This run uses the IHP SG13G2 PDK with a modified .lib file. The gates' delay, capacitance and power values were changed, so the results differ from those of the original IHP SG13G2. The other PDK files (.lef, .gds, wire RC) are unchanged.

<file path="src/rtl/pipeline_control_pkg.sv">
// Shared types for the pipeline stall/flush sequencer: FSM states and the
// per-latch enable/flush control pair.
package pipeline_control_pkg;

  typedef enum logic [1:0] {
    PC_RUN,
    PC_DWAIT,
    PC_DRAIN,
    PC_HALTED
  } pctl_state_t;

  typedef struct packed {
    logic en;
    logic flush;
  } pipe_ctl_t;

  localparam pipe_ctl_t CTL_HOLD  = '{en: 1'b0, flush: 1'b0};
  localparam pipe_ctl_t CTL_ADV   = '{en: 1'b1, flush: 1'b0};
  localparam pipe_ctl_t CTL_FLUSH = '{en: 1'b0, flush: 1'b1};

  // A flush always wins over an enable on the same latch.
  function automatic logic ctl_en(input pipe_ctl_t c);
    return c.en & ~c.flush;
  endfunction

endpackage

</file>
<file path="src/rtl/pipeline_control_if.sv">
// Handshake bundle between the pipeline sequencer and its environment:
// hazard/memory status in, latch strobes, halt and perf counters out.
interface pipeline_control_if #(parameter int CNT_W = 32);

  logic             ihit;
  logic             dhit;
  logic             mem_ren;
  logic             mem_wen;
  logic             hz_stall;
  logic             br_taken;
  logic             mem_halt;

  logic             pc_en;
  logic             fd_en;
  logic             fd_flush;
  logic             dx_en;
  logic             dx_flush;
  logic             xm_en;
  logic             xm_flush;
  logic             mw_en;
  logic             mw_flush;
  logic             halt;
  logic [CNT_W-1:0] stall_cnt;
  logic [CNT_W-1:0] flush_cnt;

  modport pc (
    input  ihit, dhit, mem_ren, mem_wen, hz_stall, br_taken, mem_halt,
    output pc_en, fd_en, fd_flush, dx_en, dx_flush, xm_en, xm_flush,
           mw_en, mw_flush, halt, stall_cnt, flush_cnt
  );

  modport tb (
    output ihit, dhit, mem_ren, mem_wen, hz_stall, br_taken, mem_halt,
    input  pc_en, fd_en, fd_flush, dx_en, dx_flush, xm_en, xm_flush,
           mw_en, mw_flush, halt, stall_cnt, flush_cnt
  );

endinterface

</file>
<file path="src/rtl/pipeline_control_sat_counter.sv">
// Saturating up-counter with synchronous clear; sticks at all-ones
// instead of wrapping.
module pipeline_control_sat_counter #(
  parameter int W = 32
) (
  input  logic         clk,
  input  logic         clr,
  input  logic         inc,
  output logic [W-1:0] count
);

  localparam logic [W-1:0] MAX = {W{1'b1}};
  localparam logic [W-1:0] ONE = {{(W-1){1'b0}}, 1'b1};

  always_ff @(posedge clk) begin
    if (clr) begin
      count <= '0;
    end else if (inc && (count != MAX)) begin
      count <= count + ONE;
    end
  end

endmodule

</file>
<file path="src/rtl/pipeline_control.sv">
// Central stall/flush sequencer for the 5-stage pipeline: arbitrates memory
// waits, halt drain, redirects, hazard bubbles and fetch misses into strobes.
module pipeline_control
  import pipeline_control_pkg::*;
#(
  parameter int CNT_W = 32
) (
  input  logic          clk,
  input  logic          rst,
  pipeline_control_if.pc bus
);

  pctl_state_t state;
  pctl_state_t next_state;
  pipe_ctl_t   fd_ctl;
  pipe_ctl_t   dx_ctl;
  pipe_ctl_t   xm_ctl;
  pipe_ctl_t   mw_ctl;
  logic        pc_load;
  logic        br_accept;
  logic        dreq;
  logic        freeze;
  logic        halt_q;
  logic        stall_inc;
  logic        flush_inc;

  assign dreq = bus.mem_ren | bus.mem_wen;

  // In DWAIT the access is already outstanding, so only dhit matters.
  assign freeze = (state == PC_RUN) ? (dreq & ~bus.dhit) : ~bus.dhit;

  always_comb begin
    pc_load    = 1'b0;
    br_accept  = 1'b0;
    fd_ctl     = CTL_HOLD;
    dx_ctl     = CTL_HOLD;
    xm_ctl     = CTL_HOLD;
    mw_ctl     = CTL_HOLD;
    next_state = state;
    if (rst) begin
      fd_ctl     = CTL_FLUSH;
      dx_ctl     = CTL_FLUSH;
      xm_ctl     = CTL_FLUSH;
      mw_ctl     = CTL_FLUSH;
      next_state = PC_RUN;
    end else begin
      case (state)
        PC_RUN, PC_DWAIT: begin
          if (freeze) begin
            next_state = PC_DWAIT;
          end else if (bus.mem_halt) begin
            fd_ctl     = CTL_FLUSH;
            dx_ctl     = CTL_FLUSH;
            xm_ctl     = CTL_ADV;
            mw_ctl     = CTL_ADV;
            next_state = PC_DRAIN;
          end else if (bus.br_taken) begin
            // Redirect discards wrong-path work regardless of hazard or fetch state.
            pc_load    = 1'b1;
            br_accept  = 1'b1;
            fd_ctl     = CTL_FLUSH;
            dx_ctl     = CTL_FLUSH;
            xm_ctl     = CTL_ADV;
            mw_ctl     = CTL_ADV;
            next_state = PC_RUN;
          end else if (bus.hz_stall) begin
            dx_ctl     = CTL_FLUSH;
            xm_ctl     = CTL_ADV;
            mw_ctl     = CTL_ADV;
            next_state = PC_RUN;
          end else if (!bus.ihit) begin
            fd_ctl     = CTL_FLUSH;
            dx_ctl     = CTL_ADV;
            xm_ctl     = CTL_ADV;
            mw_ctl     = CTL_ADV;
            next_state = PC_RUN;
          end else begin
            pc_load    = 1'b1;
            fd_ctl     = CTL_ADV;
            dx_ctl     = CTL_ADV;
            xm_ctl     = CTL_ADV;
            mw_ctl     = CTL_ADV;
            next_state = PC_RUN;
          end
        end
        PC_DRAIN: begin
          mw_ctl     = CTL_ADV;
          next_state = PC_HALTED;
        end
        default: begin
          next_state = PC_HALTED;
        end
      endcase
    end
  end

  always_ff @(posedge clk) begin
    if (rst) begin
      state  <= PC_RUN;
      halt_q <= 1'b0;
    end else begin
      state <= next_state;
      if (state == PC_DRAIN) begin
        halt_q <= 1'b1;
      end
    end
  end

  assign stall_inc = ~rst & ((state == PC_RUN) | (state == PC_DWAIT)) & ~pc_load;
  assign flush_inc = ~rst & br_accept;

  pipeline_control_sat_counter #(.W(CNT_W)) u_stall_cnt (
    .clk   (clk),
    .clr   (rst),
    .inc   (stall_inc),
    .count (bus.stall_cnt)
  );

  pipeline_control_sat_counter #(.W(CNT_W)) u_flush_cnt (
    .clk   (clk),
    .clr   (rst),
    .inc   (flush_inc),
    .count (bus.flush_cnt)
  );

  assign bus.pc_en    = pc_load;
  assign bus.fd_en    = ctl_en(fd_ctl);
  assign bus.fd_flush = fd_ctl.flush;
  assign bus.dx_en    = ctl_en(dx_ctl);
  assign bus.dx_flush = dx_ctl.flush;
  assign bus.xm_en    = ctl_en(xm_ctl);
  assign bus.xm_flush = xm_ctl.flush;
  assign bus.mw_en    = ctl_en(mw_ctl);
  assign bus.mw_flush = mw_ctl.flush;
  assign bus.halt     = halt_q;

endmodule

</file>
<file path="src/flat_wrapper.sv">
// flat-port wrapper written by rule: the top's interface ports become plain ports
module pipeline_control_flat import pipeline_control_pkg::*;
#(
  parameter int CNT_W = 32
)
  (clk, rst, bus_ihit, bus_dhit, bus_mem_ren, bus_mem_wen, bus_hz_stall, bus_br_taken, bus_mem_halt, bus_pc_en, bus_fd_en, bus_fd_flush, bus_dx_en, bus_dx_flush, bus_xm_en, bus_xm_flush, bus_mw_en, bus_mw_flush, bus_halt, bus_stall_cnt, bus_flush_cnt);
  pipeline_control_if #(.CNT_W(CNT_W)) bus_i ();
  input  logic clk;
  input  logic rst;
  input wire logic [$bits(bus_i.ihit)-1:0] bus_ihit;
  input wire logic [$bits(bus_i.dhit)-1:0] bus_dhit;
  input wire logic [$bits(bus_i.mem_ren)-1:0] bus_mem_ren;
  input wire logic [$bits(bus_i.mem_wen)-1:0] bus_mem_wen;
  input wire logic [$bits(bus_i.hz_stall)-1:0] bus_hz_stall;
  input wire logic [$bits(bus_i.br_taken)-1:0] bus_br_taken;
  input wire logic [$bits(bus_i.mem_halt)-1:0] bus_mem_halt;
  output wire logic [$bits(bus_i.pc_en)-1:0] bus_pc_en;
  output wire logic [$bits(bus_i.fd_en)-1:0] bus_fd_en;
  output wire logic [$bits(bus_i.fd_flush)-1:0] bus_fd_flush;
  output wire logic [$bits(bus_i.dx_en)-1:0] bus_dx_en;
  output wire logic [$bits(bus_i.dx_flush)-1:0] bus_dx_flush;
  output wire logic [$bits(bus_i.xm_en)-1:0] bus_xm_en;
  output wire logic [$bits(bus_i.xm_flush)-1:0] bus_xm_flush;
  output wire logic [$bits(bus_i.mw_en)-1:0] bus_mw_en;
  output wire logic [$bits(bus_i.mw_flush)-1:0] bus_mw_flush;
  output wire logic [$bits(bus_i.halt)-1:0] bus_halt;
  output wire logic [$bits(bus_i.stall_cnt)-1:0] bus_stall_cnt;
  output wire logic [$bits(bus_i.flush_cnt)-1:0] bus_flush_cnt;
  assign bus_i.ihit = bus_ihit;
  assign bus_i.dhit = bus_dhit;
  assign bus_i.mem_ren = bus_mem_ren;
  assign bus_i.mem_wen = bus_mem_wen;
  assign bus_i.hz_stall = bus_hz_stall;
  assign bus_i.br_taken = bus_br_taken;
  assign bus_i.mem_halt = bus_mem_halt;
  assign bus_pc_en = bus_i.pc_en;
  assign bus_fd_en = bus_i.fd_en;
  assign bus_fd_flush = bus_i.fd_flush;
  assign bus_dx_en = bus_i.dx_en;
  assign bus_dx_flush = bus_i.dx_flush;
  assign bus_xm_en = bus_i.xm_en;
  assign bus_xm_flush = bus_i.xm_flush;
  assign bus_mw_en = bus_i.mw_en;
  assign bus_mw_flush = bus_i.mw_flush;
  assign bus_halt = bus_i.halt;
  assign bus_stall_cnt = bus_i.stall_cnt;
  assign bus_flush_cnt = bus_i.flush_cnt;
  pipeline_control #(.CNT_W(CNT_W)) u_core (.clk(clk), .rst(rst), .bus(bus_i));
endmodule
</file>
<file path="config.mk">
export PLATFORM = ihp-sg13g2
export DESIGN_NAME = pipeline_control_flat
export DESIGN_NICKNAME = d
export VERILOG_FILES = /design/src/rtl/pipeline_control_pkg.sv /design/src/rtl/pipeline_control_if.sv /design/src/rtl/pipeline_control_sat_counter.sv /design/src/rtl/pipeline_control.sv /design/src/flat_wrapper.sv
export SDC_FILE = /design/constraint.sdc
export NUM_CORES = 1
export LEC_CHECK = 0
export BUFFER_PORTS_ARGS = -buffer_cell sg13g2_buf_4
export CAP_MARGIN = 10
export CORE_UTILIZATION = 51
export CTS_CLUSTER_DIAMETER = 50
export DETAILED_ROUTE_END_ITERATION = 8
export HOLD_SLACK_MARGIN = 0.02
export LIB_FILES = /design/modified/sg13g2_stdcell_typ_1p20V_25C.lib
export PLACE_DENSITY = 0.77
export SETUP_SLACK_MARGIN = 0.2
export SLEW_MARGIN = 20
export SYNTH_ARGS = -nofsm -noshare
export SYNTH_HDL_FRONTEND = slang
export SYNTH_SLANG_ARGS = --single-unit
</file>
<file path="constraint.sdc">
create_clock -name clk -period 2.3 [get_ports clk]
set_input_delay 0.115 -clock clk [delete_from_list [all_inputs] [get_ports clk]]
set_output_delay 0.115 -clock clk [all_outputs]
set_load 0.05 [all_outputs]
</file>
<file path="ihp-sg13g2_excerpts/config.mk">
# Excerpt of ihp-sg13g2/config.mk
# The design's config.mk overrides what is set with ?=.
export DONT_USE_CELLS += \
sg13g2_lgcp_1 \
sg13g2_sighold \
sg13g2_slgcp_1 \
sg13g2_dfrbp_2
export MIN_ROUTING_LAYER    ?= Metal2
export MAX_ROUTING_LAYER    ?= Metal5
</file>
<file path="ihp-sg13g2_excerpts/tech.lef">
# Excerpt of ihp-sg13g2/lef/sg13g2_tech.lef
LAYER Metal2
  TYPE ROUTING ;
  DIRECTION VERTICAL ;
  PITCH 0.48 ;
  WIDTH 0.20 ;
END Metal2
LAYER Metal3
  TYPE ROUTING ;
  DIRECTION HORIZONTAL ;
  PITCH 0.42 ;
  WIDTH 0.20 ;
END Metal3
LAYER Metal4
  TYPE ROUTING ;
  DIRECTION VERTICAL ;
  PITCH 0.48 ;
  WIDTH 0.20 ;
END Metal4
LAYER Metal5
  TYPE ROUTING ;
  DIRECTION HORIZONTAL ;
  PITCH 0.42 ;
  WIDTH 0.20 ;
END Metal5
# Excerpt of ihp-sg13g2/lef/sg13g2_stdcell.lef
SITE CoreSite
  CLASS CORE ;
  SIZE 0.48 BY 3.78 ;
END CoreSite
</file>
<file path="ihp-sg13g2_excerpts/setRC.tcl">
# Excerpt of ihp-sg13g2/setRC.tcl
# Resistance in kohm and capacitance in pF, per um of wire. Final timing uses extracted values instead.
set_layer_rc -layer Metal2 -resistance 2.53519E-03 -capacitance 1.69121E-04
set_layer_rc -layer Metal3 -resistance 1.54329E-03 -capacitance 1.82832E-04
set_layer_rc -layer Metal4 -resistance 6.31424E-04 -capacitance 1.66454E-04
set_layer_rc -layer Metal5 -resistance 6.84051E-04 -capacitance 8.57431E-05
set_wire_rc -signal -resistance 2.07259E-03 -capacitance 1.73072E-04
set_wire_rc -clock -resistance 2.48603E-03 -capacitance 1.44812E-04
</file>
<file path="ihp-sg13g2_excerpts/modified/cells.lib">
/* modified .lib: these are not the original PDK's values */
/* Excerpt of the modified library that the flow read. Cells: for some kinds of gate, the type with
   the most total area after synthesis of the first run. It also covers part of the worst setup path
   after layout of the first run. Delay tables are given for some arcs of that path, cut to the rows
   and columns near its slews and loads. Where several tables fit an arc's edges, the slowest sets
   its delay; tables that set no delay on this path are left out. Further tables are examples, with
   their first few index points only. Other cells, attributes and tables are omitted. */
/* /design/modified/sg13g2_stdcell_typ_1p20V_25C.lib (modified) */
library (sg13g2_stdcell_typ_1p20V_25C) {
  delay_model : table_lookup;
  capacitive_load_unit (1,pf);
  leakage_power_unit : "1pW";
  time_unit : "1ns";
  voltage_unit : "1V";
  input_threshold_pct_fall : 50;
  input_threshold_pct_rise : 50;
  nom_voltage : 1.2;
  output_threshold_pct_fall : 50;
  output_threshold_pct_rise : 50;
  slew_lower_threshold_pct_fall : 20;
  slew_lower_threshold_pct_rise : 20;
  slew_upper_threshold_pct_fall : 80;
  slew_upper_threshold_pct_rise : 80;
  power_lut_template (POWER_7x7ds1) {
    variable_1 : input_transition_time;
    variable_2 : total_output_net_capacitance;
  }
  lu_table_template (TIMING_DELAY_7x7ds1) {
    variable_1 : input_net_transition;
    variable_2 : total_output_net_capacitance;
  }
  power_lut_template (passive_POWER_7x1ds1) {
    variable_1 : input_transition_time;
  }
  cell (sg13g2_a21oi_1) {
    area : 9.072;
    cell_leakage_power : 66.3967;
    pin (Y) {
      direction : "output";
      function : "!((A1*A2)+B1)";
      max_capacitance : 0.3;
      timing () {
        related_pin : "A1";
        timing_sense : negative_unate;
        timing_type : combinational;
        cell_rise (TIMING_DELAY_7x7ds1) {
          index_1 ("0.0186, 0.0966");
          index_2 ("0.001, 0.0234");
          values ( \
            "0.0492557, 0.187638", \
            "0.0762802, 0.22172" \
          );
        }
      }
    }
    pin (A1) {
      direction : "input";
      capacitance : 0.00352629;
    }
    pin (A2) {
      direction : "input";
      capacitance : 0.0035679;
    }
    pin (B1) {
      direction : "input";
      capacitance : 0.0033676;
    }
  }
  cell (sg13g2_and4_1) {
    area : 14.5152;
    cell_leakage_power : 63.8018;
    pin (X) {
      direction : "output";
      function : "(A*B*C*D)";
      max_capacitance : 0.3;
    }
    pin (A) {
      direction : "input";
      capacitance : 0.00248826;
    }
    pin (B) {
      direction : "input";
      capacitance : 0.00262058;
    }
    pin (C) {
      direction : "input";
      capacitance : 0.00261575;
    }
    pin (D) {
      direction : "input";
      capacitance : 0.00262411;
    }
  }
  cell (sg13g2_and4_2) {
    area : 16.3296;
    pin (X) {
      direction : "output";
      function : "(A*B*C*D)";
      max_capacitance : 0.6;
      timing () {
        related_pin : "D";
        timing_sense : positive_unate;
        timing_type : combinational;
        cell_rise (TIMING_DELAY_7x7ds1) {
          index_1 ("0.0186, 0.0966");
          index_2 ("0.001, 0.0468");
          values ( \
            "0.304062, 0.483163", \
            "0.355846, 0.535622" \
          );
        }
      }
    }
    pin (A) {
      direction : "input";
      capacitance : 0.00249235;
    }
    pin (B) {
      direction : "input";
      capacitance : 0.00261721;
    }
    pin (C) {
      direction : "input";
      capacitance : 0.00261491;
    }
    pin (D) {
      direction : "input";
      capacitance : 0.00262196;
    }
  }
  cell (sg13g2_buf_1) {
    area : 7.2576;
    cell_leakage_power : 65.087;
    pin (X) {
      direction : "output";
      function : "A";
      max_capacitance : 0.3;
      timing () {
        related_pin : "A";
        timing_sense : positive_unate;
        timing_type : combinational;
        cell_fall (TIMING_DELAY_7x7ds1) {
          index_1 ("0.0186, 0.0966");
          index_2 ("0.001, 0.0234");
          values ( \
            "0.0600761, 0.122996", \
            "0.0974487, 0.162035" \
          );
        }
      }
    }
    pin (A) {
      direction : "input";
      capacitance : 0.0028066;
    }
  }
  cell (sg13g2_dfrbpq_1) {
    area : 48.9888;
    cell_leakage_power : 239.943;
    pin (Q) {
      direction : "output";
      function : "IQ";
      max_capacitance : 0.3;
    }
    pin (CLK) {
      direction : "input";
      capacitance : 0.00312974;
      internal_power () {
        rise_power (passive_POWER_7x1ds1) {
          index_1 ("0.0186, 0.0966");
          values ( \
            "0.0148027, 0.0142851" \
          );
        }
      }
    }
    pin (D) {
      direction : "input";
      capacitance : 0.00160417;
    }
    pin (RESET_B) {
      direction : "input";
      capacitance : 0.00574793;
    }
    ff (IQ,IQN) {
      clear : "RESET_B'";
      clocked_on : "CLK";
      next_state : "D";
    }
  }
  cell (sg13g2_dfrbpq_2) {
    area : 50.8032;
    pin (Q) {
      direction : "output";
      function : "IQ";
      max_capacitance : 0.6;
      timing () {
        related_pin : "CLK";
        timing_sense : non_unate;
        timing_type : rising_edge;
        cell_rise (TIMING_DELAY_7x7ds1) {
          index_1 ("0.0186, 0.0966, 0.174");
          index_2 ("0.001, 0.0468, 0.078");
          values ( \
            "0.159105, 0.227283, 0.268664", \
            "0.194777, 0.262946, 0.304295", \
            "0.219179, 0.287333, 0.328644" \
          );
        }
      }
    }
    pin (CLK) {
      direction : "input";
      capacitance : 0.00314034;
    }
    pin (D) {
      direction : "input";
      capacitance : 0.00160831;
    }
    pin (RESET_B) {
      direction : "input";
      capacitance : 0.00579771;
    }
    ff (IQ,IQN) {
      clear : "RESET_B'";
      clocked_on : "CLK";
      next_state : "D";
    }
  }
  cell (sg13g2_inv_1) {
    area : 5.4432;
    cell_leakage_power : 43.4722;
    pin (Y) {
      direction : "output";
      function : "!(A)";
      max_capacitance : 0.3;
      timing () {
        related_pin : "A";
        timing_sense : negative_unate;
        timing_type : combinational;
        cell_rise (TIMING_DELAY_7x7ds1) {
          index_1 ("0.0186, 0.0966");
          index_2 ("0.001, 0.0234");
          values ( \
            "0.03496, 0.144325", \
            "0.0677168, 0.216544" \
          );
        }
      }
    }
    pin (A) {
      direction : "input";
      capacitance : 0.00407178;
    }
  }
  cell (sg13g2_mux2_1) {
    area : 18.144;
    cell_leakage_power : 83.7553;
    pin (X) {
      direction : "output";
      function : "(!S*A0)+(S*A1)";
      max_capacitance : 0.3;
      timing () {
        related_pin : "S";
        timing_sense : negative_unate;
        timing_type : combinational;
        when : "(A0 * !A1)";
        cell_fall (TIMING_DELAY_7x7ds1) {
          index_1 ("0.174, 0.3294");
          index_2 ("0.001, 0.0234, 0.039");
          values ( \
            "0.309226, 0.414645, 0.472882", \
            "0.358051, 0.463621, 0.521698" \
          );
        }
      }
      internal_power () {
        related_pin : "S";
        rise_power (POWER_7x7ds1) {
          index_1 ("0.0186, 0.0966");
          index_2 ("0.001, 0.0234");
          values ( \
            "0.0157028, 0.0163613", \
            "0.0155448, 0.0161698" \
          );
        }
      }
    }
    pin (A0) {
      direction : "input";
      capacitance : 0.00275274;
    }
    pin (A1) {
      direction : "input";
      capacitance : 0.00285576;
    }
    pin (S) {
      direction : "input";
      capacitance : 0.00499981;
    }
  }
  cell (sg13g2_nand4_1) {
    area : 10.8864;
    cell_leakage_power : 43.9545;
    pin (Y) {
      direction : "output";
      function : "!(A*B*C*D)";
      max_capacitance : 0.3;
      timing () {
        related_pin : "A";
        timing_sense : negative_unate;
        timing_type : combinational;
        cell_fall (TIMING_DELAY_7x7ds1) {
          index_1 ("0.0186, 0.0966, 0.174");
          index_2 ("0.001, 0.0234");
          values ( \
            "0.0885704, 0.366125", \
            "0.12909, 0.417727", \
            "0.15764, 0.469255" \
          );
        }
      }
    }
    pin (A) {
      direction : "input";
      capacitance : 0.00312942;
    }
    pin (B) {
      direction : "input";
      capacitance : 0.00328127;
    }
    pin (C) {
      direction : "input";
      capacitance : 0.00330169;
    }
    pin (D) {
      direction : "input";
      capacitance : 0.00326928;
    }
  }
  cell (sg13g2_nor2_1) {
    area : 7.2576;
    cell_leakage_power : 52.2418;
    pin (Y) {
      direction : "output";
      function : "!(A+B)";
      max_capacitance : 0.3;
      internal_power () {
        related_pin : "B";
        rise_power (POWER_7x7ds1) {
          index_1 ("0.0186, 0.0966");
          index_2 ("0.001, 0.0234");
          values ( \
            "0.00403642, 0.00479139", \
            "0.00388568, 0.00433368" \
          );
        }
      }
    }
    pin (A) {
      direction : "input";
      capacitance : 0.00331434;
    }
    pin (B) {
      direction : "input";
      capacitance : 0.00318178;
    }
  }
  cell (sg13g2_nor4_2) {
    area : 21.7728;
    pin (Y) {
      direction : "output";
      function : "!(A+B+C+D)";
      max_capacitance : 0.6;
      timing () {
        related_pin : "B";
        timing_sense : negative_unate;
        timing_type : combinational;
        cell_rise (TIMING_DELAY_7x7ds1) {
          index_1 ("0.0186, 0.0966");
          index_2 ("0.001, 0.0468");
          values ( \
            "0.150027, 0.537505", \
            "0.185799, 0.57515" \
          );
        }
      }
    }
    pin (A) {
      direction : "input";
      capacitance : 0.00627718;
    }
    pin (B) {
      direction : "input";
      capacitance : 0.0062317;
    }
    pin (C) {
      direction : "input";
      capacitance : 0.00618255;
    }
    pin (D) {
      direction : "input";
      capacitance : 0.00603203;
    }
  }
  cell (sg13g2_o21ai_1) {
    area : 9.072;
    cell_leakage_power : 70.9184;
    pin (Y) {
      direction : "output";
      function : "!((A1+A2)*B1)";
      max_capacitance : 0.3;
      timing () {
        related_pin : "A1";
        timing_sense : negative_unate;
        timing_type : combinational;
        cell_rise (TIMING_DELAY_7x7ds1) {
          index_1 ("0.0186, 0.0966");
          index_2 ("0.001, 0.0234");
          values ( \
            "0.0761993, 0.254935", \
            "0.108697, 0.291876" \
          );
        }
      }
    }
    pin (A1) {
      direction : "input";
      capacitance : 0.00316926;
    }
    pin (A2) {
      direction : "input";
      capacitance : 0.00314016;
    }
    pin (B1) {
      direction : "input";
      capacitance : 0.00301705;
    }
  }
  cell (sg13g2_or3_1) {
    area : 12.7008;
    cell_leakage_power : 58.523;
    pin (X) {
      direction : "output";
      function : "(A+B+C)";
      max_capacitance : 0.3;
    }
    pin (A) {
      direction : "input";
      capacitance : 0.00332061;
    }
    pin (B) {
      direction : "input";
      capacitance : 0.00323537;
    }
    pin (C) {
      direction : "input";
      capacitance : 0.00307594;
    }
  }
  cell (sg13g2_or4_1) {
    area : 14.5152;
    pin (X) {
      direction : "output";
      function : "(A+B+C+D)";
      max_capacitance : 0.3;
      timing () {
        related_pin : "A";
        timing_sense : positive_unate;
        timing_type : combinational;
        cell_fall (TIMING_DELAY_7x7ds1) {
          index_1 ("0.0966, 0.174, 0.3294");
          index_2 ("0.001, 0.0234, 0.039");
          values ( \
            "0.32514, 0.458168, 0.522094", \
            "0.35404, 0.488026, 0.551414", \
            "0.397151, 0.534431, 0.598923" \
          );
        }
      }
    }
    pin (A) {
      direction : "input";
      capacitance : 0.00331245;
    }
    pin (B) {
      direction : "input";
      capacitance : 0.00319635;
    }
    pin (C) {
      direction : "input";
      capacitance : 0.00315442;
    }
    pin (D) {
      direction : "input";
      capacitance : 0.00304933;
    }
  }
  cell (sg13g2_tiehi) {
    area : 7.2576;
    cell_leakage_power : 33.0977;
    pin (L_HI) {
      direction : "output";
      function : "1";
    }
  }
}
</file>
# results with the modified .lib
**Use of the excerpt's cells after synthesis of the first run**

Cells by type:

| library cell | count | total area (um^2) |
|---|---|---|
| dfrbpq_1 | 67 | 3,282.2 |
| mux2_1 | 41 | 743.9 |
| nor2_1 | 59 | 428.2 |
| nand4_1 | 20 | 217.7 |
| a21oi_1 | 23 | 208.7 |
| o21ai_1 | 23 | 208.7 |
| inv_1 | 32 | 174.2 |
| nor4_2 | 8 | 174.2 |
| buf_1 | 23 | 166.9 |
| and4_1 | 10 | 145.2 |
| or3_1 | 9 | 114.3 |
| or4_1 | 4 | 58.1 |
| and4_2 | 2 | 32.7 |
| tiehi | 1 | 7.3 |
| other types (19) | 154 | 1,551.3 |
| all cells | 476 | 7,513.4 |

**Slew, load and delay along the final worst setup path of the first run**

Loads are pin plus wire capacitance. Wire resistance can move a delay away from a plain table lookup.

- Kind: register to register
- Clock arrival at the launching flip-flop: 0.4160 ns

Arcs:

| library cell | arc | transitions | input wire delay (ns) | input transition (ns) | fanout | load capacitance (pF) | arc delay (ns) |
|---|---|---|---|---|---|---|---|
| dfrbpq_2 | CLK->Q | rise->rise | 0.0000 | 0.0414 | 4 | 0.0187 | 0.1958 |
| and4_2 | D->X | rise->rise | 0.0002 | 0.0480 | 3 | 0.0180 | 0.3901 |
| nand4_1 | A->Y | rise->fall | 0.0004 | 0.1252 | 2 | 0.0089 | 0.2444 |
| or4_1 | A->X | fall->fall | 0.0001 | 0.2172 | 1 | 0.0127 | 0.4366 |
| buf_8 | A->X | fall->fall | 0.0001 | 0.1135 | 6 | 0.0551 | 0.1419 |
| buf_1 | A->X | fall->fall | 0.0015 | 0.0431 | 1 | 0.0081 | 0.0920 |
| nor4_2 | B->Y | fall->rise | 0.0001 | 0.0395 | 1 | 0.0066 | 0.2072 |
| mux2_1 | S->X | rise->fall | 0.0000 | 0.1969 | 1 | 0.0031 | 0.3265 |

- Data arrival time: 2.4529 ns
- Data required time: 2.6004 ns
- Path slack: 0.1474 ns

# results with the modified .lib
==> results.py, run 1 <==
metrics = {
    "outcome": {
        "failed_checks": "max-fanout violations",
        "status": "finished with violations",
    },
    "global_route": {
        "grt_pass1_wl_mm": 24.13,
        "grt-ovfl-total": 0,
        "antenna_found_initial": 0,
        "grt_max_degree": 17,
        "grt_pass1_vias": 3815,
        "grt_use_total": 0.08534,
    },
    "timing": {
        "hold_violations": 0,
        "clock_skew_ns": 0.004539,
        "fin_crit_ns": 2.153,
        "rsz0062_at_grt": "true",
        "max_freq_mhz": 464.6,
        "slew_viol_final": 0,
        "drv_fanout": 1,
        "timing.slew.headroom": 0.8294,
        "hold_ws_ns": 0.1322,
        "period_share": 0.9359,
        "worstMarginPinSlew_ns": 0.4277,
        "finalSetupViolCount": 0,
    },
    "route": {
        "drtPass1Iterations": 4,
        "vias": 3959,
        "drcViolationCount": 0,
        "ant_nets": 0,
        "drtIter0Drc": 260,
        "routed_wl_mm": 15.81,
        "wl_per_cell_um": 22.30,
        "avgViaCountPerCell": 5.584,
    },
    "die": {
        "rows": 31,
        "fp.dieArea_um2": 24450,
        "die_w_um": 156.4,
        "tap_cells": 0,
        "ios": 83,
        "die_y_um": 156.4,
        "start_util": 0.5301,
        "fp.coreArea_um2": 14170,
    },
    "pwr": {
        "p_clk_frac": 0.357,
        "p_switching_uw": 496.5,
        "netSwitchingFraction": 0.1384,
        "ir_worst_vdd_v": 0.005209,
        "sequentialPowerShare": 0.594,
        "p_int_uw": 3092,
        "power.density_nw_per_um2": 345.9,
        "p_total_uw": 3589,
        "pwr-share-comb": 0.049,
        "p_leak_uw": 0.1718,
    },
    "critical_path": {
        "arrival_ns": 2.45,
        "worst_setup_path_start_kind": "flop",
        "required_ns": 2.60,
        "cp_max_fo": 6,
        "crit_path_end_kind": "flop",
        "path_class": "flop to flop",
    },
    "cells_and_area": {
        "utilization": 0.7321,
        "final_nets": 707,
        "syn_to_final_growth_pct": 38.11,
        "drive_above_1_share": 0.2652,
        "antenna_cells": 0,
        "fin_cells": 709,
    },
    "placed_design": {
        "hpwl_mm": 11.53,
        "port_buffers": 82,
        "place.gp.congestion": 0.4983,
        "dp_cells": 633,
    },
    "clock_tree": {
        "clk_latency_ns": 0.42,
        "cts.path.max_buffers": 2,
        "cts_tree": "built",
        "clk_pin_slew_ns": 0.04,
        "cts_htree_levels": 4,
        "cts-root-buf": "buf_4",
        "numCtsBuffers": 17,
        "clock_sinks": 67,
    },
    "synthesis": {
        "yosysMostFrequentCell": "dfrbpq_1",
        "ys_warn_count": 1,
        "ys_top_cells_by_count": "dfrbpq_1 (67), nor2_1 (59), mux2_1 (41)",
        "ys.flop_type": "dfrbpq_1",
        "synth_area_leader_cell": "dfrbpq_1",
        "synth_seq_cells": 67,
        "synth_top_area_frac": 0.4369,
        "syn_area_per_cell_um2": 15.78,
        "synth.yosys.seq_area_share": 0.4369,
        "syn_inst": 476,
        "synth_area_um2": 7513,
        "synth_cell_type_count": 33,
        "synthTopCellsByArea": "dfrbpq_1 (44%), mux2_1 (9.9%), nor2_1 (5.7%)",
    },
    "worst_hold_path": {
        "min-delay-path-class": "primary input to flop",
    },
    "flow_run": {
        "cap_viol_max_count": 0,
    },
}
[layout by cell type, fill, tap and decap left out, types with 19 or more instances in the layout]
cell type / netlist / layout
a21oi_1: 23 / 22
buf_2: 3 / 24
buf_1: 23 / 66
tiehi: 1 / 67
o21ai_1: 23 / 23
inv_1: 32 / 31
buf_4: 4 / 88
nor2b_1: 28 / 28
nor2_1: 59 / 58
nand4_1: 20 / 20
dfrbpq_1: 67 / 55
buf_8: 2 / 19
mux2_1: 41 / 41
[stage by stage]
step / setup slack, ns / instance area [um^2] / TNS [ns]
global placement: 0.08709 / 9302 / 0
global route: 0.01570 / 10380 / 0
finish: 0.1474 / 10380 / 0
CTS: 0.1799 / 9999 / 0
floorplan: -0.06231 / 8134 / -0.5589
detailed placement: 0.02591 / 9302 / 0
[power groups by stage]
stage / Clock (uW) / Combinational [uW] / Sequential [uW]
after floorplan: 0 / 97.4 / 2170
after global placement: 0 / 163 / 2160
after detailed placement: 0 / 166 / 2160
after CTS: 1300 / 170 / 2130
after global routing: 1350 / 190 / 2130
final: 1280 / 176 / 2130
[per-layer routing]
metal   track usage  up-vias  routed length (um)
Metal5            0        -                  11
Metal2       0.2388     1721                9267
Metal1            -     2108                   -
Metal3       0.1163      126                5961
Metal4    0.0003734        4                 573
[timing repair]
| item | in CTS | in global routing |
|---|---|---|
| pin swaps | 13 | 33 |
| setup endpoints to repair | 29 | 50 |
| setup buffers | 14 | 30 |
| hold endpoints to repair | 1 | 0 |
| hold buffers | 2 | 0 |
| resized for setup | 4 | 25 |
[final timing paths]
kind / from / end / slack [ns] / depth (start not counted)
min reg2reg: u_core.bus.halt$_SDFFE_PP0P_ / u_core.bus.halt$_SDFFE_PP0P_ / 0.31 / 2
max reg2reg: u_core.u_flush_cnt.count[3]$_SDFFE_PP0P_ / u_core.u_flush_cnt.count[29]$_SDFFE_PP0P_ / 0.15 / 7
max: u_core.u_flush_cnt.count[3]$_SDFFE_PP0P_ / u_core.u_flush_cnt.count[29]$_SDFFE_PP0P_ / 0.15 / 7
min: bus_dhit / u_core.state[0]$_SDFF_PP0_ / 0.13 / 4
[cell type report]
cell class                 count  area, um^2
clock buffer                  30       509.8
fill                         638        3798
inverter                      32       176.0
multi-input combinational    343        3910
sequential                    67        3304
tie                           67       486.3
timing repair buffer         170        1990
[flip-flops by register name (all words and copies together) (netlist names)]
| signal | cells |
|---|---|
| u_core.u_flush_cnt.count | 32 |
| u_core.u_stall_cnt.count | 32 |
| u_core.state | 2 |
| u_core.bus.halt | 1 |
[cell families (layout without fill, tap and decap cells)]
logic type | count (synthesis) | after routing | share of synthesized area
compound gates | 49 | 49 | 0.06085
buf+inv | 65 | 232 | 0.06907
flops | 67 | 67 | 0.4369
mux | 41 | 41 | 0.09901
other cells | 1 | 67 | 0.0009660
simple gates | 253 | 253 | 0.3333
[critical path, cell delays in order, from the launching register on]
cell,delay [ns]
dfrbpq_2,0.20
and4_2,0.39
nand4_1,0.24
or4_1,0.44
buf_8,0.14
buf_1,0.09
nor4_2,0.21
mux2_1,0.33
Power figures use the tool's default switching activity.
==> run 2: changes to the inputs <==
--- a/config.mk
+++ b/config.mk
@@ -10,9 +10,12 @@
 export CORE_UTILIZATION = 51
 export CTS_CLUSTER_DIAMETER = 50
 export DETAILED_ROUTE_END_ITERATION = 8
+export GPL_ROUTABILITY_DRIVEN = 1
 export HOLD_SLACK_MARGIN = 0.02
 export LIB_FILES = /design/modified/sg13g2_stdcell_typ_1p20V_25C.lib
+export MAX_ROUTING_LAYER = Metal4
 export PLACE_DENSITY = 0.77
+export REMOVE_ABC_BUFFERS = 1
 export SETUP_SLACK_MARGIN = 0.2
 export SLEW_MARGIN = 20
 export SYNTH_ARGS = -nofsm -noshare
# results with the modified .lib
==> run 2 against run 1 <==
Compared with the run above: critical path depth unchanged; sequential power about the same; the flow still finishes with violations (max-fanout violations); clock-buffer cell count unchanged; largest cell class unchanged; global-route usage increased by 3.7 points; via count increased by 1.7%; fmax increased by 1.3%; sequential cell count unchanged.
==> results.py, run 2 (same netlist as run 1, synthesis figures left out) <==
metrics = {
    "timing": {
        "drv_fanout": 1,
        "fin_crit_ns": 2.126,
        "rsz0062_at_grt": "true",
        "tns_ns": 0,
        "hold_violations": 0,
        "timing.slew.headroom": 0.8200,
        "period_share": 0.9242,
        "clock_skew_ns": 0.004815,
        "layout_setup_ws_ns": 0.1744,
        "max_freq_mhz": 470.5,
        "slew_viol_final": 0,
        "worstMarginPinSlew_ns": 0.4514,
        "finalSetupViolCount": 0,
    },
    "placed_design": {
        "place.gp.congestion": 0.6970,
        "placed_cell_area_um2": 9172,
        "hpwl_mm": 11.63,
        "dp_cells": 636,
        "pre_cts_ws_ns": 0.03325,
        "port_buffers": 82,
    },
    "route": {
        "wl_per_cell_um": 22.39,
        "drtPass1Iterations": 5,
        "routed_wl_mm": 15.85,
        "drtIter0Drc": 318,
        "avgViaCountPerCell": 5.689,
        "vias": 4028,
        "ant_nets": 0,
        "drcViolationCount": 0,
    },
    "die": {
        "fp.dieArea_um2": 24450,
        "start_util": 0.5301,
        "tap_cells": 0,
        "die_y_um": 156.4,
        "die_w_um": 156.4,
        "ios": 83,
        "rows": 31,
        "fp.coreArea_um2": 14170,
    },
    "global_route": {
        "groute.layer.metal2.usage": 0.2233,
        "grtUsagemetal4": 0.005041,
        "grt_max_degree": 17,
        "antenna_found_initial": 0,
        "grt_pass1_wl_mm": 24.84,
        "grt_use_total": 0.1226,
        "grt_use_metal3": 0.1357,
        "grt.busiest_layer": "Metal2",
        "grt_pass1_vias": 3920,
        "grt-ovfl-total": 0,
    },
    "cells_and_area": {
        "fin_cells": 708,
        "final_nets": 706,
        "antenna_cells": 0,
        "nFillCells": 644,
        "drive_above_1_share": 0.2599,
        "layout_commonest_cell": "buf_4",
        "final_cell_mix": "buf_4 (86), buf_1 (67), tiehi (67)",
        "reg.largest.list": "u_core.u_flush_cnt.count x32, u_core.u_stall_cnt.count x32, u_core.state x2",
        "seqCellArea_um2": 3306,
        "multi_input_area_um2": 3894,
        "syn_to_final_growth_pct": 36.73,
        "final_area_um2": 10270,
    },
    "critical_path": {
        "r2r_slack_ns": 0.17,
        "required_ns": 2.60,
        "arrival_ns": 2.43,
        "cp-startpoint": "u_core.u_flush_cnt.count[0]$_SDFFE_PP0P_",
        "cp_max_fo": 8,
        "regToRegStartpoint": "u_core.u_flush_cnt.count[0]$_SDFFE_PP0P_",
        "path_class": "flop to flop",
        "worst_setup_path_start_kind": "flop",
        "crit_path_end_kind": "flop",
    },
    "pwr": {
        "power.density_nw_per_um2": 349.4,
        "pwr-share-comb": 0.048,
        "p_int_uw": 3090,
        "ir_worst_vdd_v": 0.007092,
        "p_switching_uw": 499.7,
        "sequentialPowerShare": 0.594,
        "netSwitchingFraction": 0.1392,
        "p_leak_uw": 0.1736,
        "p_total_uw": 3590,
        "p_clk_frac": 0.358,
    },
    "clock_tree": {
        "cts-root-buf": "buf_4",
        "cts.path.max_buffers": 2,
        "clk_latency_ns": 0.43,
        "numCtsBuffers": 17,
        "cts_htree_levels": 4,
        "clock_sinks": 67,
        "cts_tree": "built",
        "clk_pin_slew_ns": 0.04,
    },
    "outcome": {
        "failed_checks": "max-fanout violations",
        "status": "finished with violations",
    },
    "worst_hold_path": {
        "worstHoldStart": "rst",
        "min-delay-path-class": "primary input to flop",
    },
    "flow_run": {
        "cap_viol_max_count": 0,
    },
}
[run 2: cell count changes in the layout (fill, tap and decap cells not counted), moves of 2 or more]
cell / previous run / this run
nor3_2: 13 / 9
buf_4: 88 / 86
nor3_1: 17 / 21
buf_8: 19 / 17
buf_2: 24 / 27
[run 2: power by group through the flow]
stage | clock network, uW | registers (uW) | logic, uW
detailed placement | 0 | 2160 | 165
global placement | 0 | 2160 | 162
finish | 1280 | 2130 | 172
CTS | 1300 | 2130 | 169
floorplan | 0 | 2170 | 72.1
global route | 1360 | 2130 | 186
[run 2: layout make-up]
class / count / area share
clock buffer: 30 / 0.04963
inverter: 32 / 0.01696
sequential: 67 / 0.3218
multi-input combinational: 343 / 0.3790
timing repair buffer: 169 / 0.1853
tie: 67 / 0.04733
[run 2: through the flow]
stage	util	hold WS, ns
2_1_floorplan	-	0.1676
3_3_place_gp	0.6471	0.2962
3_5_place_dp	0.6471	0.2946
4_1_cts	0.6989	0.07486
5_1_grt	0.7248	0.07436
6_report	0.7248	0.08530
[run 2: worst paths after layout]
| kind | cells after the start | endpoint |
|---|---|---|
| hold / removal | 3 | u_core.u_stall_cnt.count[9]$_SDFFE_PP0P_ |
| setup reg to reg | 7 | u_core.u_flush_cnt.count[9]$_SDFFE_PP0P_ |
| hold reg to reg | 2 | u_core.bus.halt$_SDFFE_PP0P_ |
| setup / recovery | 7 | u_core.u_flush_cnt.count[9]$_SDFFE_PP0P_ |
[run 2: worst max-delay path: stages (launching register included)]
cell and delay [ns]:
dfrbpq_2 0.18, and4_2 0.35, nand4_1 0.24, buf_1 0.20, or3_2 0.41, buf_1 0.14, nor3_2 0.16, mux2_1 0.32
[run 2: layer usage]
metal   wire length (um)  up-vias
Metal1                 -     2111
Metal3              6874      136
Metal2              8250     1781
Metal5                 0        -
Metal4               725        0
[run 2: repair_timing]
item,CTS,global route
pin swaps,12,22
hold endpoints to repair,1,0
hold buffers,2,0
setup buffers,15,25
resized for setup,14,33
setup endpoints to repair,35,57
==> run 3: changes to the inputs <==
--- a/config.mk
+++ b/config.mk
@@ -7,7 +7,7 @@
 export LEC_CHECK = 0
 export BUFFER_PORTS_ARGS = -buffer_cell sg13g2_buf_4
 export CAP_MARGIN = 10
-export CORE_UTILIZATION = 51
+export CORE_UTILIZATION = 50
 export CTS_CLUSTER_DIAMETER = 50
 export DETAILED_ROUTE_END_ITERATION = 8
 export GPL_ROUTABILITY_DRIVEN = 1
@@ -20,4 +20,5 @@
 export SLEW_MARGIN = 20
 export SYNTH_ARGS = -nofsm -noshare
 export SYNTH_HDL_FRONTEND = slang
+export SYNTH_HIERARCHICAL = 1
 export SYNTH_SLANG_ARGS = --single-unit
# results with the modified .lib
==> run 3 against run 2 <==
Compared with the run above: the run still ends with max-fanout violations unresolved; cell area decreased by 5.7%; clock power about the same; synthesized cell count decreased by 10%; worst hold slack improved by 0.010 ns; critical endpoint is now u_core/state[0]$_SDFF_PP0_.
==> results.py, run 3 <==
metrics = {
    "outcome": {
        "status": "finished with violations",
        "failed_checks": "max-fanout violations",
    },
    "placed_design": {
        "pre_cts_ws_ns": -0.05394,
        "place.gp.congestion": 0.6246,
        "port_buffers": 82,
        "hpwl_mm": 10.68,
    },
    "pwr": {
        "p_clk_frac": 0.362,
        "p_int_uw": 3070,
        "p_leak_uw": 0.1543,
        "sequentialPowerShare": 0.599,
        "power.density_nw_per_um2": 365.7,
        "pwr-share-comb": 0.039,
        "ir_worst_vdd_v": 0.007921,
        "netSwitchingFraction": 0.1336,
        "p_switching_uw": 473.4,
    },
    "timing": {
        "tns_ns": 0,
        "max_freq_mhz": 441.5,
        "finalSetupViolCount": 0,
        "worstMarginPinSlew_ns": 0.3412,
        "layout_setup_ws_ns": 0.03518,
        "hold_violations": 0,
        "drv_fanout": 1,
        "clock_skew_ns": 0.005910,
        "timing.slew.headroom": 0.8639,
        "rsz0062_at_grt": "true",
        "fin_crit_ns": 2.265,
        "slew_viol_final": 0,
        "period_share": 0.9847,
    },
    "cells_and_area": {
        "syn_to_final_growth_pct": 43.15,
        "layout_commonest_cell": "buf_4",
        "multi_input_area_um2": 3293,
        "final_cell_mix": "buf_4 (84), buf_1 (73), tiehi (67)",
        "seqCellArea_um2": 3284,
        "nFillCells": 598,
        "antenna_cells": 0,
        "final_nets": 678,
        "drive_above_1_share": 0.2441,
        "reg.largest.list": "u_core/u_flush_cnt/count x32, u_core/u_stall_cnt/count x32, u_core/state x2",
    },
    "global_route": {
        "grt_use_total": 0.1197,
        "grt_max_degree": 17,
        "grt_pass1_wl_mm": 23.05,
        "grt-ovfl-total": 0,
        "grt_pass1_vias": 3558,
        "antenna_found_initial": 0,
    },
    "clock_tree": {
        "cts.path.max_buffers": 2,
        "numCtsBuffers": 17,
        "cts_htree_levels": 4,
        "clock_sinks": 67,
        "cts-root-buf": "buf_4",
        "clk_pin_slew_ns": 0.04,
        "clk_latency_ns": 0.42,
        "cts_tree": "built",
    },
    "synthesis": {
        "synthTopCellsByArea": "dfrbpq_1 (48%), a21oi_1 (5.6%), o21ai_1 (4.4%)",
        "synth_seq_cells": 67,
        "synth.yosys.seq_area_share": 0.4849,
        "syn_area_per_cell_um2": 15.85,
        "ys_top_cells_by_count": "dfrbpq_1 (67), a21oi_1 (42), nor2_1 (34)",
        "synth_top_area_frac": 0.4849,
        "syn_inst": 427,
        "synth_area_leader_cell": "dfrbpq_1",
        "synth_area_um2": 6770,
        "ys.flop_type": "dfrbpq_1",
        "yosysMostFrequentCell": "dfrbpq_1",
        "synth_cell_type_count": 34,
        "ys_warn_count": 6,
    },
    "route": {
        "drtIter0Drc": 263,
        "avgViaCountPerCell": 5.718,
        "ant_nets": 0,
        "drcViolationCount": 0,
        "drtPass1Iterations": 5,
        "routed_wl_mm": 15.07,
        "vias": 3888,
        "wl_per_cell_um": 22.16,
    },
    "critical_path": {
        "path_class": "flop to flop",
        "required_ns": 2.61,
        "cp_max_fo": 3,
        "worst_setup_path_start_kind": "flop",
        "crit_path_end_kind": "flop",
        "arrival_ns": 2.57,
    },
    "die": {
        "start_util": 0.5160,
        "die_y_um": 151.4,
        "fp.coreArea_um2": 13120,
        "fp.dieArea_um2": 22910,
        "tap_cells": 0,
        "die_w_um": 151.4,
        "ios": 83,
        "rows": 30,
    },
    "worst_hold_path": {
        "min-delay-path-class": "primary input to flop",
    },
    "flow_run": {
        "cap_viol_max_count": 0,
    },
}
run 3: critical path, cell delays in order (launching register included):
cell and delay [ns]:
dfrbpq_2 0.19, or3_1 0.22, buf_2 0.12, buf_1 0.08, buf_1 0.08, buf_1 0.09, buf_1 0.09, buf_1 0.08
buf_1 0.08, buf_1 0.08, buf_1 0.08, buf_1 0.07, buf_1 0.07, buf_1 0.08, buf_1 0.08, buf_1 0.08
buf_1 0.09, buf_1 0.08, buf_1 0.08, buf_1 0.08, buf_1 0.08, a21oi_1 0.09, nor2_1 0.08
run 3: through the flow:
stage / util / instance area, um^2 / std cells / hold WS (ns) / power [uW]
after global routing: 0.7387 / 9691 / 680 / 0.09008 / 3628
after CTS: 0.7137 / 9362 / 652 / 0.05315 / 3547
after detailed placement: 0.6557 / 8602 / 598 / 0.3356 / 2266
after floorplan: - / 7087 / 473 / 0.1676 / 2203
final: 0.7387 / 9691 / 680 / 0.09579 / 3543
after global placement: 0.6557 / 8602 / 598 / 0.3217 / 2264
run 3: path summary, 6_finish.rpt:
path | start | to | slack, ns | depth (start not counted)
setup / recovery | u_core/state[0]$_SDFF_PP0_ | u_core/state[0]$_SDFF_PP0_ | 0.04 | 22
hold / removal | bus_dhit | u_core/state[0]$_SDFF_PP0_ | 0.1 | 4
setup reg to reg | u_core/state[0]$_SDFF_PP0_ | u_core/state[0]$_SDFF_PP0_ | 0.04 | 22
hold reg to reg | u_core/u_flush_cnt/count[18]$_SDFFE_PP0P_ | u_core/u_flush_cnt/count[18]$_SDFFE_PP0P_ | 0.35 | 2
run 3: cells by family after synthesis:
logic type	count (synthesis)	synth area share
simple gates	213	0.3122
compound gates	81	0.1128
flops	67	0.4849
buf+inv	44	0.04342
xor+xnor	14	0.03002
mux	5	0.01340
other cells	3	0.003216
run 3: final cells by class:
type / instances / share of cell area
inverters: 26 / 0.01535
repair buffers: 177 / 0.2031
flip-flops and latches: 67 / 0.3389
multi-input cells: 313 / 0.3398
tie cells: 67 / 0.05018
clock buffers: 30 / 0.05261
run 3: what timing repair did:
action | CTS | global route
endpoints found under the hold margin | 1 | 0
hold buffers | 2 | 0
endpoints found under the setup margin | 50 | 49
gates resized for setup | 16 | 26
setup buffers | 22 | 28
pin swaps | 18 | 28
run 3: power by group through the flow:
stage / combinational, uW / sequential, uW / clock [uW]
finish: 139 / 2120 / 1280
global route: 149 / 2120 / 1360
floorplan: 47.5 / 2160 / 0
detailed placement: 116 / 2150 / 0
global placement: 115 / 2150 / 0
CTS: 123 / 2120 / 1300
run 3: routing by layer:
metal   vias to the layer above  GRT usage  routed length, um
Metal2                     1725     0.2425               8373
Metal3                      149     0.1170               5968
Metal1                     2014          -                  -
Metal5                        -          -                  0
Metal4                        0  0.0003943                729
